File: src/rtl/fifo_uart_tx.sv
// UART transmitter that pops bytes from an upstream synchronous FIFO and
// serializes them as 8N1 or 8E1 frames, LSB first, with a registered tx line.
module fifo_uart_tx #(
  parameter int CLKS_PER_BIT = 16,
  parameter int PARITY_EN    = 0
) (
  input  logic       clk,
  input  logic       rst,
  input  logic       fifo_empty,
  input  logic [7:0] fifo_data,
  output logic       fifo_rd_en,
  output logic       tx,
  output logic       busy,
  output logic       frame_done
);
  // state  | meaning
  // IDLE   | line high, pop the FIFO when it holds data
  // FETCH  | capture FIFO read data into the shift register
  // START  | start bit (low)
  // DATA   | 8 data bits, LSB first
  // PARITY | even parity bit (PARITY_EN=1 only)
  // STOP   | stop bit (high), frame_done on its last cycle

  localparam int CW = (CLKS_PER_BIT > 1) ? $clog2(CLKS_PER_BIT) : 1;
  localparam logic [CW-1:0] BAUD_LAST = CW'(CLKS_PER_BIT - 1);

  typedef enum logic [2:0] {IDLE, FETCH, START, DATA, PARITY, STOP} state_t;

  state_t        state, state_nxt;
  logic [CW-1:0] baud_cnt, baud_cnt_nxt;
  logic [2:0]    bit_idx, bit_idx_nxt;
  logic [7:0]    shreg, shreg_nxt;
  logic          par_bit, par_bit_nxt;
  logic          tx_nxt;
  logic          baud_last;

  assign baud_last  = (baud_cnt == BAUD_LAST);
  // Gated by rst so a FIFO holding data is never popped while in reset.
  assign fifo_rd_en = rst && (state == IDLE) && !fifo_empty;
  assign busy       = (state != IDLE);
  assign frame_done = (state == STOP) && baud_last;

  always_ff @(posedge clk or negedge rst) begin
    if (!rst) begin
      state    <= IDLE;
      baud_cnt <= '0;
      bit_idx  <= '0;
      shreg    <= '0;
      par_bit  <= 1'b0;
      tx       <= 1'b1;
    end else begin
      state    <= state_nxt;
      baud_cnt <= baud_cnt_nxt;
      bit_idx  <= bit_idx_nxt;
      shreg    <= shreg_nxt;
      par_bit  <= par_bit_nxt;
      tx       <= tx_nxt;
    end
  end

  always_comb begin
    state_nxt    = state;
    baud_cnt_nxt = baud_cnt + CW'(1);
    bit_idx_nxt  = bit_idx;
    shreg_nxt    = shreg;
    par_bit_nxt  = par_bit;
    tx_nxt       = 1'b1;
    case (state)
      IDLE: begin
        baud_cnt_nxt = '0;
        if (fifo_rd_en) state_nxt = FETCH;
      end
      FETCH: begin
        baud_cnt_nxt = '0;
        shreg_nxt    = fifo_data;
        par_bit_nxt  = ^fifo_data;
        state_nxt    = START;
      end
      START: begin
        if (baud_last) begin
          baud_cnt_nxt = '0;
          state_nxt    = DATA;
        end
      end
      DATA: begin
        if (baud_last) begin
          baud_cnt_nxt = '0;
          shreg_nxt    = {1'b0, shreg[7:1]};
          bit_idx_nxt  = bit_idx + 3'd1;
          if (bit_idx == 3'd7) state_nxt = (PARITY_EN != 0) ? PARITY : STOP;
        end
      end
      PARITY: begin
        if (baud_last) begin
          baud_cnt_nxt = '0;
          state_nxt    = STOP;
        end
      end
      STOP: begin
        if (baud_last) begin
          baud_cnt_nxt = '0;
          state_nxt    = IDLE;
        end
      end
      default: state_nxt = IDLE;
    endcase
    // tx follows the next state so the registered line lines up with the state.
    case (state_nxt)
      START:   tx_nxt = 1'b0;
      DATA:    tx_nxt = shreg_nxt[0];
      PARITY:  tx_nxt = par_bit_nxt;
      default: tx_nxt = 1'b1;
    endcase
  end
endmodule

File: config.mk
export PLATFORM = asap7
export DESIGN_NAME = fifo_uart_tx
export DESIGN_NICKNAME = d
export VERILOG_FILES = /design/src/rtl/fifo_uart_tx.sv
export SDC_FILE = /design/constraint.sdc
export NUM_CORES = 1
export LEC_CHECK = 0
export BUFFER_PORTS_ARGS = -buffer_cell BUFx2_ASAP7_75t_R
export CAP_MARGIN = 30
export CORE_MARGIN = 0.75
export CORE_UTILIZATION = 45
export CORNER = BC
export DETAILED_ROUTE_END_ITERATION = 16
export PLACE_DENSITY = 0.74
export SLEW_MARGIN = 20
export SYNTH_ARGS = -nofsm -noshare
export SYNTH_HDL_FRONTEND = slang
export SYNTH_SLANG_ARGS = --single-unit
File: constraint.sdc
# times in ps, capacitances in fF
create_clock -name clk -period 220 [get_ports clk]
set_clock_uncertainty 10 [all_clocks]
set_input_delay 44 -clock clk [delete_from_list [all_inputs] [get_ports clk]]
set_output_delay 44 -clock clk [all_outputs]
set_load 2 [all_outputs]
; Yosys cells after proc, flatten, opt, wreduce, memory -nomap -nowiden
; Cells that the tools add are included.
[word_totals]
reg_bits = 20
input_bits = 11
out_inout_bits = 4
elab_cells = 45
[classes]
n_addsub = 2
eq_ne = 11
muxes = 13
reduce_logical = 12
[ops]
columns = operator, count
row1 = two-way mux 3 bit, 6
row2 = case mux 3 bit (6 select lines), 1
row3 = case mux 8 bit (2 select lines), 1
row4 = equality test 3 x 2 -> 1 bit (second input constant), 4
row5 = equality test 3 bit (second input constant), 4
row6 = two-way mux 8 bit, 1
row7 = case mux 4 bit (2 select lines), 1
row8 = XOR reduction 8 bit, 1
row9 = adder 4 x 1 -> 4 bit (second input constant), 1
row10 = equality test 4 bit (second input constant), 1
row11 = two-way mux 4 bit, 1
row12 = AND reduction 2 bit, 2
row13 = OR reduction 4 bit, 1
row14 = adder 3 x 1 -> 3 bit (second input constant), 1
row15 = equality test 3 x 1 -> 1 bit (second input constant), 1
row16 = logical AND 1 bit, 3
row17 = logical NOT 3 bit, 1
row18 = case mux 1 bit (3 select lines), 1
row19 = nonzero test 3 bit, 1
row20 = inequality test 2 bit (second input constant), 1
row21 = nonzero test 2 bit, 1
row22 = OR reduction 2 bit, 1
row23 = logical NOT 1 bit, 1
row24 = two-way mux 1 bit, 1

; Longest topological paths before layout
[depth]
depth_word = 7
mapped_depth = 6
ltp_nobuf = 5

; Worst setup path after synthesis
; OpenSTA, ideal clock, no wires.
[synth_path]
kind = reg-to-reg
from = register state[0]
to = register tx
setup_ps = 15.2
arrival_time_ps = 179.6
required_ps = 194.8
slack_ps = 15.1
stages_incl_launch_ff = 7
period_less_slack_ps = 204.9
path_cell_list = DFFASRHQNx1 BUFx6f OR5x1 NOR3x1 AOI221x1 AO22x2 AOI22x1
[synth_between]
elab_chain_cells = 7
word_cells_on_any_way = 21
cone_classes = 8 x eq/ne / 10 x mux / 3 x reduce/logical
[synth_rtl]
columns = element, line
row1 = "start, declared", 29  ; state_t state, state_nxt;
row2 = "start signal, assigned", 52  ; state <= state_nxt;
row3 = logical NOT 3 bit, "39, 68"
row4 = logical AND 1 bit (2 in series), 39  ; assign fifo_rd_en = rst && (state == IDLE) && !fifo_empty;
row5 = two-way mux 3 bit, 71  ; if (fifo_rd_en) state_nxt = FETCH;
row6 = case mux 3 bit (6 select lines), 68  ; case (state)
row7 = equality test 3 bit / equality test 3 x 2 -> 1 bit (equally long branches), 108  ; case (state_nxt)
row8 = case mux 1 bit (3 select lines) (*), 108
row9 = via tx_nxt, 34  ; logic tx_nxt;
row10 = "end signal, assigned", 57  ; tx <= tx_nxt;
row11 = "end, declared", 12  ; output logic tx,
; Mark *: on every way through the listed nets, which the timed path passes. The rest lies on a longest branch.
; A chain may end at the register's enable or synchronous reset.

; Final worst setup path
[layout_path]
from = register state[1]
to = output port fifo_rd_en
[layout_between]
elab_chain_cells = 3
[layout_rtl]
columns = element, line
row1 = logical NOT 3 bit, 39
row2 = logical AND 1 bit (2 in series), 39
row3 = "end, declared", 11  ; output logic fifo_rd_en,
; No other way between the ends.

==> impl_metrics.py <==
metrics = {
    "run_status": {
        "status": "finished clean",
    },
    "synthesis": {
        "synthDistinctLibCells": 26,
        "synth_area_per_cell_um2": 0.151,
        "ys_seq_area_share_pct": 46.6,
        "synth_warnings": 1,
        "syn_inst": 108,
        "netlist_area_um2": 16.3,
        "synth_seq_cells": 20,
    },
    "clock_network": {
        "postCtsHoldBufs": 0,
        "cts_tree": "done",
        "cts.path.max_buffers": 2,
        "clk_pin_slew_ps": 24,
        "cts_sinks": 20,
        "numCtsBuffers": 3,
        "insertion_delay_ps": 33,
        "h-tree-depth": 1,
        "root_buffer": "BUFx2",
    },
    "global_route": {
        "grt_start_max_net_pins": 21,
        "grt_pass1_wl_um": 451,
        "grt_use_total_pct": 6.22,
        "grt_overflow_total": 0,
        "grt_pass1_vias": 1033,
    },
    "route": {
        "wirelength_um": 262,
        "m2_length_um": 102,
        "num_vias": 1097,
        "wl_m3_um": 128,
        "ant_nets": 0,
        "wl_m4_um": 28,
        "drt_iter0_drc": 71,
        "wire_per_inst_um": 1.34,
        "dr.pass1.iters": 2,
        "drc": 0,
        "routed_via_density": 5.63,
    },
    "worst_hold_path": {
        "holdPathStages": 2,
        "hold_path.class": "primary input to flip-flop",
        "min_to": "shreg[7]",
        "min_from": "fifo_data[7]",
    },
    "cells_and_area": {
        "drive_gt1_share_pct": 33.1,
        "ff_latch_area_um2": 7.58,
        "fin_nets": 164,
        "n_antenna_cell": 0,
        "stdcell_count": 195,
        "final_area_um2": 20.2,
        "syn2layout_area_growth_pct": 24.3,
        "multiInputGateArea_um2": 7.48,
        "fill_cells": 199,
    },
    "placed_design": {
        "dp_hpwl_um": 205,
        "postPlaceCellArea_um2": 19.7,
        "gp_congestion": 0.490,
        "port_buffers": 14,
        "dp.cells": 189,
    },
    "worst_setup_path": {
        "path_class": "flip-flop to output port",
        "crit_chain": "BUFx3 -> AND3x1 -> AND3x1 -> BUFx2",
        "worstPathArrival_ps": 160,
        "cp.required_ps": 166,
        "cpMaxStageDelayCell": "DFFASRHQNx1",
        "worst_setup_path_end_kind": "output port",
        "cp-start-kind": "flip-flop",
        "reg2regPathDepth": 5,
        "crit_buf_inv": 2,
        "cp_max_fo": 5,
        "critPathMaxStageDelay_ps": 49,
        "critPathTopFamily": "flip-flops",
        "cp-startpoint": "state[1]",
        "crit_path_frequent_cell": "AND3x1",
        "r2r_start": "baud_cnt[2]",
        "r2r_end": "tx",
        "r2r_slack_ps": 16,
    },
    "sta": {
        "setup_violations": 0,
        "fmax_mhz": 4670,
        "tightest_slew_ps": 46.7,
        "setup_tns_ps": 0,
        "min_period_ps": 214,
        "rsz0062_at_grt": "false",
        "hold_viol_final": 0,
        "fin_crit_sh_pct": 97.2,
        "slew_violations": 0,
        "relSlewSlack_pct": 85.4,
    },
    "die": {
        "fp.dieW_um": 7.51,
        "row_count": 22,
        "chipHeight_um": 7.51,
        "start_util_pct": 45.7,
        "io_pins": 15,
        "die_area_um2": 56.4,
        "core_area_um2": 35.6,
    },
    "pwr": {
        "ir_worst_vdd_mv": 2.62,
        "pwr-share-clk_pct": 28.5,
        "intPower_uw": 143,
        "power_frac_seq_pct": 51.3,
        "power.density_mw_per_mm2": 9960,
        "p_sw_share_pct": 28.9,
        "p_leak_uw": 0.0104,
        "power.switching_uw": 58.2,
        "pwr-share-comb_pct": 20.2,
    },
    "job": {
        "drv_cap": 0,
    },
}
## worst register-to-register path: cells and delay by family (launching register included)
family / cells / stage delay [ps]
and+or+nand+nor: 2 / 75
AOI/OAI and AO/OA: 3 / 53
DFF: 1 / 54
## metal layers
layer	vias to the layer above	GRT usage (%)	share of wire, %
M6	0	0	0
M5	0	1.56	1.5
M3	65	11.9	49
M1	432	-	-
M4	6	2.14	11
M2	594	14.7	39
M7	-	0	0
## kinds of logic (layout without fill, tap and decap cells)
group,after synthesis,in the layout,synth area share (%)
XOR/XNOR,11,11,10.9
other,1,20,0.269
AND/OR/NAND/NOR,27,27,15.3
flip-flops,20,20,46.6
buffers and inverters,22,46,7.09
AO/OA/AOI/OAI,27,27,19.8
## power groups by stage
stage | Sequential (uW) | Combinational, uW | Clock [uW]
6_report | 103 | 40.7 | 57.4
5_1_grt | 103 | 42.9 | 62.4
4_1_cts | 103 | 40.7 | 58.0
3_5_place_dp | 106 | 40.7 | 0
3_3_place_gp | 106 | 40.6 | 0
2_1_floorplan | 106 | 30.6 | 0
## registers in the layout, summed over array words and instances, names as in the netlist
signal and count:
bit_idx 3, baud_cnt 4, shreg 8, state 3
par_bit 1, tx 1
## synthesized netlist by cell type, drive strengths merged
cell type / count / share of area (%)
AO211: 1 / 1.4
NOR2: 4 / 2.2
AND3: 5 / 2.7
INV: 18 / 4.8
OR4: 2 / 1.3
AO22: 2 / 1.7
OAI21: 2 / 1.4
OR3: 3 / 1.6
OA22: 1 / 0.90
AOI21: 1 / 0.72
AND2: 6 / 3.2
NAND2: 5 / 2.7
OR5: 1 / 0.72
AO21: 8 / 4.3
AO32: 7 / 5.0
NOR3: 1 / 0.99
AOI22: 2 / 1.8
OA21: 2 / 1.3
XOR2: 3 / 3.0
DFFASRHQN: 20 / 47
AOI221: 1 / 1.3
BUF: 4 / 2.2
TIEHI: 1 / 0.27
XNOR2: 8 / 7.9
## layout make-up
class / instances / share of cell area [%]
Tie cell: 20 / 4.33
Sequential cell: 20 / 37.5
Tap cell: 44 / 6.35
Timing Repair Buffer: 25 / 9.81
Clock buffer: 3 / 1.08
Multi-Input combinational cell: 65 / 37.0
Inverter: 18 / 3.90
## cell usage in the layout, fill, tap and decap left out, types with 3 or more instances in the layout
cell type	n
AND2x2	6
TIEHIx1	20
AO32x1	7
DFFASRHQNx1	20
BUFx3	11
OR3x1	3
XOR2x2	3
INVx1	18
XNOR2x2	8
AO21x1	8
NAND2x1	5
AND3x1	5
NOR2x1	4
BUFx2	17
## worst max path at each step
stage	endpoint	slack, ps	cells after the start
floorplan	tx	15	6
global placement	tx	22	5
detailed placement	tx	19	5
CTS	fifo_rd_en	6	4
global route	fifo_rd_en	1	4
finish	fifo_rd_en	6	4
## metrics by stage
| stage | power, uW | worst slack [ps] | hold slack (ps) | utilization [%] |
|---|---|---|---|---|
| floorplan | 137 | 15.1 | 8.21 | - |
| finish | 201 | 6.07 | 14.0 | 56.8 |
| global route | 209 | 1.10 | 12.3 | 56.8 |
| global placement | 147 | 22.4 | 37.6 | 55.4 |
| CTS | 202 | 5.84 | 14.1 | 56.0 |
| detailed placement | 147 | 18.7 | 37.5 | 55.4 |
## what timing repair did
action	in CTS	in global routing
setup buffers	0	3
setup endpoints to repair	0	1
resized for setup	0	0
No activity file was read; power rests on OpenSTA's default activity.
